<file path="src/rtl/mem_wb_if.sv">
// mem_wb_if: MEM-to-WB bundle, MEM-side inputs plus WB writeback/forwarding outputs
interface mem_wb_if #(
  parameter int XLEN   = 64,
  parameter int REG_AW = 5
);
  logic              mem_valid;
  logic              mem_reg_write;
  logic              mem_to_reg;
  logic [REG_AW-1:0] mem_rd;
  logic [2:0]        mem_funct3;
  logic [XLEN-1:0]   mem_alu_result;
  logic [XLEN-1:0]   mem_read_data;
  logic              stall;
  logic              flush;
  logic [REG_AW-1:0] wb_rd;
  logic [XLEN-1:0]   wb_data;
  logic              wb_we;
  logic              wb_valid;
  logic              misalign_err;
  logic [63:0]       retire_count;
  modport master (
    output mem_valid, mem_reg_write, mem_to_reg, mem_rd, mem_funct3, mem_alu_result, mem_read_data, stall, flush,
    input  wb_rd, wb_data, wb_we, wb_valid, misalign_err, retire_count
  );
  modport slave (
    input  mem_valid, mem_reg_write, mem_to_reg, mem_rd, mem_funct3, mem_alu_result, mem_read_data, stall, flush,
    output wb_rd, wb_data, wb_we, wb_valid, misalign_err, retire_count
  );
endinterface

</file>
<file path="src/rtl/mem_wb_stage.sv">
// mem_wb_stage: MEM/WB register with load lane select/extension and retired-instruction counter
module mem_wb_stage #(
  parameter int XLEN   = 64,
  parameter int REG_AW = 5
) (
  input logic         clk,
  input logic         rst,
  mem_wb_if.slave     bus
);
  logic [2:0]        w_off;
  logic [2:0]        w_f3;
  logic [XLEN-1:0]   w_lane;
  logic [XLEN-1:0]   w_load;
  logic [XLEN-1:0]   w_fmt;
  logic              w_mis;
  logic              r_valid;
  logic              r_we;
  logic              r_mis;
  logic [REG_AW-1:0] r_rd;
  logic [XLEN-1:0]   r_data;
  logic [63:0]       r_retire;
  assign w_off  = bus.mem_alu_result[2:0];
  assign w_f3   = bus.mem_funct3;
  assign w_lane = bus.mem_read_data >> {w_off, 3'b000};
  // funct3[2] selects zero extension; the reserved 111 just passes the whole lane
  assign w_load = w_f3[1:0] == 2'b11 ? w_lane :
                  w_f3[1:0] == 2'b00 ? {{(XLEN-8){~w_f3[2] & w_lane[7]}}, w_lane[7:0]} :
                  w_f3[1:0] == 2'b01 ? {{(XLEN-16){~w_f3[2] & w_lane[15]}}, w_lane[15:0]} :
                                       {{(XLEN-32){~w_f3[2] & w_lane[31]}}, w_lane[31:0]};
  assign w_fmt  = bus.mem_to_reg ? w_load : bus.mem_alu_result;
  assign w_mis  = bus.mem_valid & bus.mem_to_reg & (w_f3 == 3'b111 |
                  (w_f3[1:0] == 2'b01 & w_off[0]) |
                  (w_f3[1:0] == 2'b10 & |w_off[1:0]) |
                  (w_f3[1:0] == 2'b11 & |w_off));
  always_ff @(posedge clk or negedge rst)
    if (!rst) begin
      r_valid  <= 1'b0;
      r_we     <= 1'b0;
      r_mis    <= 1'b0;
      r_rd     <= '0;
      r_data   <= '0;
      r_retire <= '0;
    end else if (bus.flush) begin
      r_valid <= 1'b0;
      r_we    <= 1'b0;
      r_mis   <= 1'b0;
      r_rd    <= '0;
      r_data  <= '0;
    end else if (bus.stall) begin
      r_mis <= 1'b0;
    end else begin
      r_valid  <= bus.mem_valid;
      r_we     <= bus.mem_valid & bus.mem_reg_write & (bus.mem_rd != '0) & ~w_mis;
      r_mis    <= w_mis;
      r_rd     <= bus.mem_rd;
      r_data   <= w_fmt;
      r_retire <= r_retire + 64'(bus.mem_valid);
    end
  assign bus.wb_valid     = r_valid;
  assign bus.wb_we        = r_we;
  assign bus.misalign_err = r_mis;
  assign bus.wb_rd        = r_rd;
  assign bus.wb_data      = r_data;
  assign bus.retire_count = r_retire;
endmodule

</file>
<file path="src/flat_wrapper.sv">
// flat-port wrapper written by rule: the top's interface ports become plain ports
module mem_wb_stage_flat 
#(
  parameter int XLEN   = 64,
  parameter int REG_AW = 5
)
  (clk, rst, bus_mem_valid, bus_mem_reg_write, bus_mem_to_reg, bus_mem_rd, bus_mem_funct3, bus_mem_alu_result, bus_mem_read_data, bus_stall, bus_flush, bus_wb_rd, bus_wb_data, bus_wb_we, bus_wb_valid, bus_misalign_err, bus_retire_count);
  mem_wb_if #(.XLEN(XLEN), .REG_AW(REG_AW)) bus_i ();
  input logic clk;
  input logic rst;
  input wire logic [$bits(bus_i.mem_valid)-1:0] bus_mem_valid;
  input wire logic [$bits(bus_i.mem_reg_write)-1:0] bus_mem_reg_write;
  input wire logic [$bits(bus_i.mem_to_reg)-1:0] bus_mem_to_reg;
  input wire logic [$bits(bus_i.mem_rd)-1:0] bus_mem_rd;
  input wire logic [$bits(bus_i.mem_funct3)-1:0] bus_mem_funct3;
  input wire logic [$bits(bus_i.mem_alu_result)-1:0] bus_mem_alu_result;
  input wire logic [$bits(bus_i.mem_read_data)-1:0] bus_mem_read_data;
  input wire logic [$bits(bus_i.stall)-1:0] bus_stall;
  input wire logic [$bits(bus_i.flush)-1:0] bus_flush;
  output wire logic [$bits(bus_i.wb_rd)-1:0] bus_wb_rd;
  output wire logic [$bits(bus_i.wb_data)-1:0] bus_wb_data;
  output wire logic [$bits(bus_i.wb_we)-1:0] bus_wb_we;
  output wire logic [$bits(bus_i.wb_valid)-1:0] bus_wb_valid;
  output wire logic [$bits(bus_i.misalign_err)-1:0] bus_misalign_err;
  output wire logic [$bits(bus_i.retire_count)-1:0] bus_retire_count;
  assign bus_i.mem_valid = bus_mem_valid;
  assign bus_i.mem_reg_write = bus_mem_reg_write;
  assign bus_i.mem_to_reg = bus_mem_to_reg;
  assign bus_i.mem_rd = bus_mem_rd;
  assign bus_i.mem_funct3 = bus_mem_funct3;
  assign bus_i.mem_alu_result = bus_mem_alu_result;
  assign bus_i.mem_read_data = bus_mem_read_data;
  assign bus_i.stall = bus_stall;
  assign bus_i.flush = bus_flush;
  assign bus_wb_rd = bus_i.wb_rd;
  assign bus_wb_data = bus_i.wb_data;
  assign bus_wb_we = bus_i.wb_we;
  assign bus_wb_valid = bus_i.wb_valid;
  assign bus_misalign_err = bus_i.misalign_err;
  assign bus_retire_count = bus_i.retire_count;
  mem_wb_stage #(.XLEN(XLEN), .REG_AW(REG_AW)) u_core (.clk(clk), .rst(rst), .bus(bus_i));
endmodule
</file>
<file path="config.mk">
export PLATFORM = ihp-sg13g2
export DESIGN_NAME = mem_wb_stage_flat
export DESIGN_NICKNAME = d
export VERILOG_FILES = /design/src/rtl/mem_wb_if.sv /design/src/rtl/mem_wb_stage.sv /design/src/flat_wrapper.sv
export SDC_FILE = /design/constraint.sdc
export NUM_CORES = 1
export LEC_CHECK = 0
export BUFFER_PORTS_ARGS = -buffer_cell sg13g2_buf_2
export CAP_MARGIN = 20
export CORE_ASPECT_RATIO = 0.9
export CORE_MARGIN = 20
export CORE_UTILIZATION = 53
export DETAILED_ROUTE_END_ITERATION = 16
export PLACE_DENSITY = 0.85
export SYNTH_ARGS = -nofsm -noshare
export SYNTH_HDL_FRONTEND = slang
export SYNTH_SLANG_ARGS = --single-unit
</file>
<file path="constraint.sdc">
create_clock -name clk -period 1.7 [get_ports clk]
set_clock_uncertainty 0.05 [all_clocks]
set_input_delay 0.085 -clock clk [delete_from_list [all_inputs] [get_ports clk]]
set_output_delay 0.085 -clock clk [all_outputs]
set_load 0.005 [all_outputs]
</file>
==> out/results.txt, run 1 <==
The flow ran to the end, but the final reports show violations. The checks that failed: max-fanout violations, negative setup slack. Dividing the detail-routed wire length by the instance count gives 36.6 um.

The most used flip-flop cell after synthesis is dfrbpq_1. The routed layout has 9382 vias. The first global-routing pass estimated 69200 um of wire.

The x dimension of the die is 216 um. STA classifies the critical path startpoint as a flop. Leaving out fill and tap cells, the most frequent cell in the layout is buf_2. Type of destination of the critical path: a flop.

The most numerous cell type found on the critical path is nand4_1. The slowest stage of the critical path belongs to the cell dfrbpq_1. The tools report the clock net sink count as 136. At the end of routability-driven placement, the weighted congestion stood at 0.621.

The worst-case clock buffer depth is 3. The wire length after detailed routing came out at 50000 um. In this run the standard cell core region covers 27200 um2.

The delay of the slowest critical-path stage is 0.28 ns. For the number of ports placed on the die boundary, the log shows 279. The library cells used most frequently in the layout, excluding fill and tap cells, are buf_2 (289), dfrbpq_1 (136), buf_1 (126). TritonCTS built the clock tree. The first TritonRoute pass finished after 6 iterations.

The run gives 1 as the total of endpoints with negative setup slack in the final report. Global routing consumed, over all layers together, 14.6% of the routing resources. Area of the die: 42800 um2.

The final HPWL from detailed placement came out at 34400 um. In this run, the number of DRC markers left after iteration 0 of detailed routing was 766. The worst pin sits at a relative slew slack of 84.5%. The synthesized netlist occupies a cell area of 14700 um2. The sequential share of the synthesized area was 45.2%; the clock latency on the worst-skew pair was 0.38 ns. In this run the static leakage power is 606 nW.

The residual antenna-violating net count after detailed routing is 0. Across the run, the number of max-cap violations was 0. The type of the tightest min-delay check was input pin to flop. Prior to clock tree synthesis, the placed netlist has a worst setup slack of -0.0549 ns. In this run the number of H-tree levels came out at 5. Sorting the synthesized cells by area gives the leading types as dfrbpq_1 (45%), o21ai_1 (7.3%), mux2_1 (7.1%).

Summing the areas of all and, or, nand and nor instances in the mapped netlist gives 15.9% of the synthesized area. Entering global routing, the biggest net connects 17 pins. The tools report the root buffer selected by CTS as buf_8. The tightest hold margin came out at 0.0125 ns.

The run gives 0.00767 V as the largest voltage drop on the vdd net. During tapcell insertion the tool placed 0 well taps. The repair_antennas step left the layout with diodes totalling 0.

The area overhead of the layout relative to synthesis came out at 40.2%. The required arrival time at the worst endpoint was 1.88 ns. After Yosys synthesis, XOR and XNOR cells account for 6.30% of the synthesized area.

Port buffering added 278 buffers. For the finished layout, the period the worst path requires is 1.79 ns. The floorplan has 41 rows. Counting the buffers created by CTS gives 49. The critical setup path kind is flop to flop.

At the end of the flow the core is filled with cells to 76.2%. The register bit count reported by yosys was 136; the effective utilization at floorplan was 54.3%. The multiplexer area fraction after synthesis was 12.8%; the combined buffer and inverter count along the critical path was 2.

The netlist uses 33 different library cells. Power spread over the standard cell area amounts to 475 nW/um2. After clock tree synthesis, the clock-pin slew on the worst setup and hold paths is 0.03 ns. In the routed layout, each cell is associated on average with a via count of 6.87.

The max-fanout violation count is 1. Walking the worst path, the cells encountered are nand3_1 -> nor3_2 -> nand4_1 -> buf_1 -> nor4_2 -> buf_2 -> nand4_1 -> xnor2_1. The mean area per synthesized cell is 16.8 um2, and the final clock period utilization by the worst path is 106%.

Data on the critical path arrives at its endpoint at 1.98 ns. The post-route netlist has 25.8% of its cells at a drive strength greater than 1. For the via count of the first global-routing pass, the log shows 8873. The tools report the number of antenna violations at the first check in global routing as 0. The run gives 0 as the final count of hold timing violations. After synthesis, the largest family of logic cells by area is simple AND/OR/NAND/NOR gates. Summing the areas of all compound-gate instances in the mapped netlist gives 14.6% of the synthesized area. The Yosys warning count is 1, and the gate count after technology mapping is 878.

The final max-slew violation count is 0, and the number of DRC violations after detailed routing is 0. The cell type with the largest total area after synthesis was dfrbpq_1. Transition time of the tightest slew-check pin: 0.389 ns. The cell family contributing the most delay on the critical path is simple AND/OR/NAND/NOR gates. Number of nets in the finished design: 1503. Along the worst path, the maximum fanout reaches 6.

The tools report the final global-route overflow total as 0. Height of the die: 198 um. The share of synthesized area in the top cell type comes to 45.2%.

Synthesis produced a netlist with a net count of 1021. Based on the critical path, the design can be clocked at up to 557 MHz. The minimum setup slack in the final design came out at -0.0949 ns.
==> metrics by stage <==
step | cell area, um2 | std cells | setup TNS (ns) | power [mW]
after floorplan | 14700 | 878 | 0 | 5.10
after detailed placement | 17600 | 1212 | -0.109 | 5.60
after CTS | 20600 | 1353 | 0 | 9.70
final | 20700 | 1366 | -0.0949 | 9.82
after global placement | 17600 | 1212 | 0 | 5.57
after global routing | 20700 | 1366 | -1.08 | 10.0
==> state kept, by name (all words and copies together) (netlist names) <==
register,flops
u_core.bus.retire_count,64
u_core.bus.wb_we,1
u_core.bus.wb_rd,5
u_core.bus.misalign_err,1
u_core.bus.wb_valid,1
u_core.bus.wb_data,64
==> report_power, final <==
group	total, mW	internal [mW]	switching [mW]
registers	4.60	4.52	0.0807
logic	1.14	0.561	0.582
clock network	4.08	2.80	1.27
total	9.82	7.88	1.94
==> layout make-up <==
cell class | instances | area [um2]
clock buffers | 49 | 1500
clock inverters | 8 | 43.5
fillers | 1024 | 6480
inverters | 35 | 192
multi-input cells | 638 | 7340
flip-flops and latches | 136 | 6660
repair buffers | 500 | 4930
==> worst register-to-register path, stage delays in order (launching register included) <==
cell and delay, ns:
dfrbpq_1 0.28, nand3_1 0.23, nor3_2 0.18, nand4_1 0.18
buf_1 0.12, nor4_2 0.15, buf_2 0.15, nand4_1 0.17
xnor2_1 0.14
==> synthesized netlist by cell type, types with 16 or more instances <==
master    count
xor2_1       16
buf_1        49
a21oi_1      51
nor2_1       51
nand2_1      99
nand3_1      27
a22oi_1      42
o21ai_1     119
dfrbpq_1    136
mux4_1       22
buf_2        16
xnor2_1      48
inv_1        34
and2_1       19
mux2_1       58
==> cells by family after synthesis <==
group	count (synthesis)
xor+xnor	64
buf+inv	104
flops	136
compound gates	223
simple gates	271
mux	80
==> worst paths after layout <==
| path | startpoint | to | slack (ns) | cells past startpoint |
|---|---|---|---|---|
| max | u_core.bus.retire_count[22] | u_core.bus.retire_count[62] | -0.09 | 8 |
| min | bus_mem_read_data[56] | u_core.bus.wb_data[24] | 0.01 | 3 |
| max reg2reg | u_core.bus.retire_count[22] | u_core.bus.retire_count[62] | -0.09 | 8 |
| min reg2reg | u_core.bus.wb_data[17] | u_core.bus.wb_data[17] | 0.23 | 2 |
| max in group asynchronous | rst | u_core.bus.wb_data[50] | 1.03 | 3 |
| min in group asynchronous | rst | u_core.bus.wb_data[7] | 0.08 | 2 |
==> what timing repair did <==
action / CTS / global route
setup buffers: 1 / 13
endpoints found under the setup margin: 5 / 31
gates resized for setup: 0 / 4
pin swaps: 1 / 6
hold endpoints to repair: 70 / 0
hold buffers: 83 / 0
==> metal layers <==
metal,wire [um],global-route usage [%]
Metal2,23700,36.4
Metal5,150,0
Metal3,21400,22.5
Metal4,4780,0.998
Power figures use the tool's default switching activity.
==> run 2, diff against run 1 <==
Settings changed: PLACE_DENSITY 0.85 to 0.86.
Clock period 1.7 ns to 2 ns, I/O delays scaled along.
==> out/results.txt, run 2 (same netlist as run 1, synthesis figures left out) <==
The share of total power in combinational logic is 11.5%. The worst-case clock buffer depth was 3. The run gives 0.231 ns as the pre-CTS setup slack. Setup repair after global routing left no endpoint under its margin. For the via count of the first global-routing pass, the log shows 8850. The number of tap cells added at floorplan is 0, and the area of the core region is 27200 um2. The clock latency on the worst-skew pair is 0.37 ns, and the count of maximum capacitance violations is 0. Summing all flip-flop and latch instances after layout gives 6660 um2. The first detailed-routing pass ran for 5 iterations.

Dividing the detail-routed via count by the number of cells gives 6.76. The critical path goes through buf_2 -> buf_2 -> mux2_1 -> mux4_1 -> a21oi_1 -> nand3_1 -> buf_1 -> buf_1 -> a22oi_1 -> o21ai_1 -> dlygate4sd3_1. The post-route netlist has 25.8% of its cells at a drive strength greater than 1. The flow ran to the end, but the final reports show violations.

The type of destination of the critical path was a flop. The cell depth of the worst hold path is 3. Dividing the detail-routed wire length by the instance count gives 36.1 um. In the final design database the tool counted 1472 nets. For the largest voltage drop on the vdd net, the log shows 0.00465 V.

The library cells used most frequently in the layout, excluding fill and tap cells, are buf_2 (284), dfrbpq_1 (136), o21ai_1 (119). On the worst path, the slowest cell contributes a delay of 0.41 ns. Data on the critical path arrives at its endpoint at 2.11 ns. The net switching share of the total power came out at 19.7%. Of the total power, registers draw 47.0%. The tools report the max-fanout violation count as 1. The worst hold path begins at bus_flush.

Relative to the synthesized area, the layout overhead comes to 38.2%. The analysis attributes to cell leakage a power of 619 nW. For the number of cell rows, the log shows 41. The die covers 42800 um2.

Counting cells, the worst reg-to-reg path comes to 6. The die is 216 um wide. The logs give 49 for the TritonCTS buffer count and 48200 um for the wire length after detailed routing.

After filler insertion, the fill cell instance count of the layout stands at 1051. Summing over every cut layer, the via total after detailed routing is 9027. The detailed router put a total of 22500 um of wire on Metal2. The first global-routing pass estimated 69500 um of wire.

For the pin count of the biggest net entering global routing, the log shows 17. The path with the worst hold slack has its endpoint at u_core.bus.wb_rd[2]. The tree built by TritonCTS fans out to 136 sinks. Detailed placement finished with a half-perimeter wire length of 33800 um. The logs give 0 for the final max-slew violation count and 54.3% for the effective utilization at floorplan.

Fmax: 523 MHz. The final reports fail on max-fanout violations. The critical path's slowest cell is dlygate4sd3_1. STA classifies the critical path startpoint as an input pin. The launch instance of the worst register-to-register path is u_core.bus.retire_count[22]. The net switching power of the design was 1.64 mW. During placement, the flow inserted port buffers numbering 278. The cell sitting at the root of the clock tree is a buf_8.

Data on the critical path is required at its endpoint by 2.20 ns. The areal power density over the cells works out to 409 nW/um2. The multi-input combinational cells in the finished layout cover a total of 7320 um2. The internal power was 6.69 mW; the clock period minus final worst setup slack was 1.91 ns. The logs give 4550 um for the wire length on Metal4 and 748 for the number of violations reported at the end of detailed-routing iteration 0. The setup slack of the most critical reg-to-reg path is 0.21 ns, and the minimum setup slack in the final design is 0.0884 ns.

Once layout is complete, the utilization of the core stands at 75.0%. The tools report the total of endpoints with negative setup slack in the final report as 0. Headroom to the max-slew limit came out at 83.5%. The clock group share of total power is 41.5%, and the length of routed Metal3 wiring is 21100 um. Leaving out fill and tap cells, the most frequent cell in the layout is buf_2.

The maximum fanout count along the critical path works out to 8. The final count of hold timing violations came out at 0. Type of the tightest min-delay check: input pin to flop.

The number of H-tree levels came out at 5. The residual antenna-violating net count after detailed routing came out at 0. Measured along the y axis, the die boundary spans 198 um. TritonCTS built the clock tree.

0 antenna diodes ended up in the layout. The tools report the final global-route overflow total as 0. The clock transition at the registers of the reported paths was 0.03 ns; the number of DRC violations after detailed routing was 0. The global-route usage over all layers came out at 14.7%. Of the available clock period, the critical path in the final layout requires 95.6%. The number of antenna violations at the first check in global routing is 0, and the number of ports placed on the die boundary is 279.

The setup total negative slack is 0 ns, and the final weighted congestion of routability-driven global placement is 0.623. The setup path with the least slack is of type input pin to flop. The endpoint identified for the worst register-to-register timing path is u_core.bus.retire_count[62]. The transition time of the tightest slew-check pin was 0.415 ns.
[run 2: what timing repair did]
action | 4_1_cts | 5_1_grt
hold endpoints to repair | 71 | 0
resized for setup | 0 | 0
setup buffers | 0 | 1
setup endpoints to repair | 0 | 6
hold buffers | 78 | 0
[run 2: power by group through the flow]
stage	Combinational [mW]	Clock, mW	Sequential, mW
after floorplan	0.410	0	3.93
after global placement	0.806	0	3.93
after detailed placement	0.824	0	3.93
after CTS	0.928	3.42	3.91
after global routing	1.02	3.58	3.92
final	0.961	3.46	3.91
[run 2: per-stage QoR]
stage               std cells  hold WS [ns]  total power [mW]  area, um2
finish                   1335        0.0225              8.33      20400
floorplan                 878         0.147              4.34      14700
global route             1335        0.0142              8.52      20400
global placement         1199         0.221              4.73      17500
CTS                      1334      0.000665              8.26      20400
detailed placement       1199         0.227              4.76      17500
[run 2: layer usage]
metal / track usage (%) / vias to the layer above / part of all wire, %
Metal5: 0 / - / 0.089
Metal4: 1.76 / 10 / 9.4
Metal3: 23.1 / 564 / 44
Metal2: 35.4 / 4311 / 47
Metal1: - / 4142 / -
[run 2: how the worst max path moves through the flow]
stage                               start                     endpoint  slack [ns]  cells after the start
6_report            bus_mem_alu_result[1]       u_core.bus.wb_data[56]        0.09                     11
2_1_floorplan  u_core.bus.retire_count[0]  u_core.bus.retire_count[34]        0.51                      6
3_3_place_gp        bus_mem_alu_result[1]       u_core.bus.wb_data[45]        0.32                     10
3_5_place_dp        bus_mem_alu_result[1]       u_core.bus.wb_data[37]        0.23                     10
5_1_grt             bus_mem_alu_result[1]       u_core.bus.wb_data[56]        0.05                     11
4_1_cts        u_core.bus.retire_count[0]  u_core.bus.retire_count[24]        0.16                      6
[run 2: critical path: cells and delay by family]
family,cells,cell delay (ns)
and+or+nand+nor,1,0.12
AOI/OAI and AO/OA,3,0.39
muxes,2,0.43
buffers and inverters,5,1.07
[run 2: final cells by class]
| class | instances | share of cell area [%] |
|---|---|---|
| multi-input cells | 638 | 35.9 |
| flip-flops and latches | 136 | 32.7 |
| clock buffers | 49 | 7.38 |
| clock inverters | 8 | 0.214 |
| repair buffers | 469 | 22.8 |
| inverters | 35 | 0.944 |
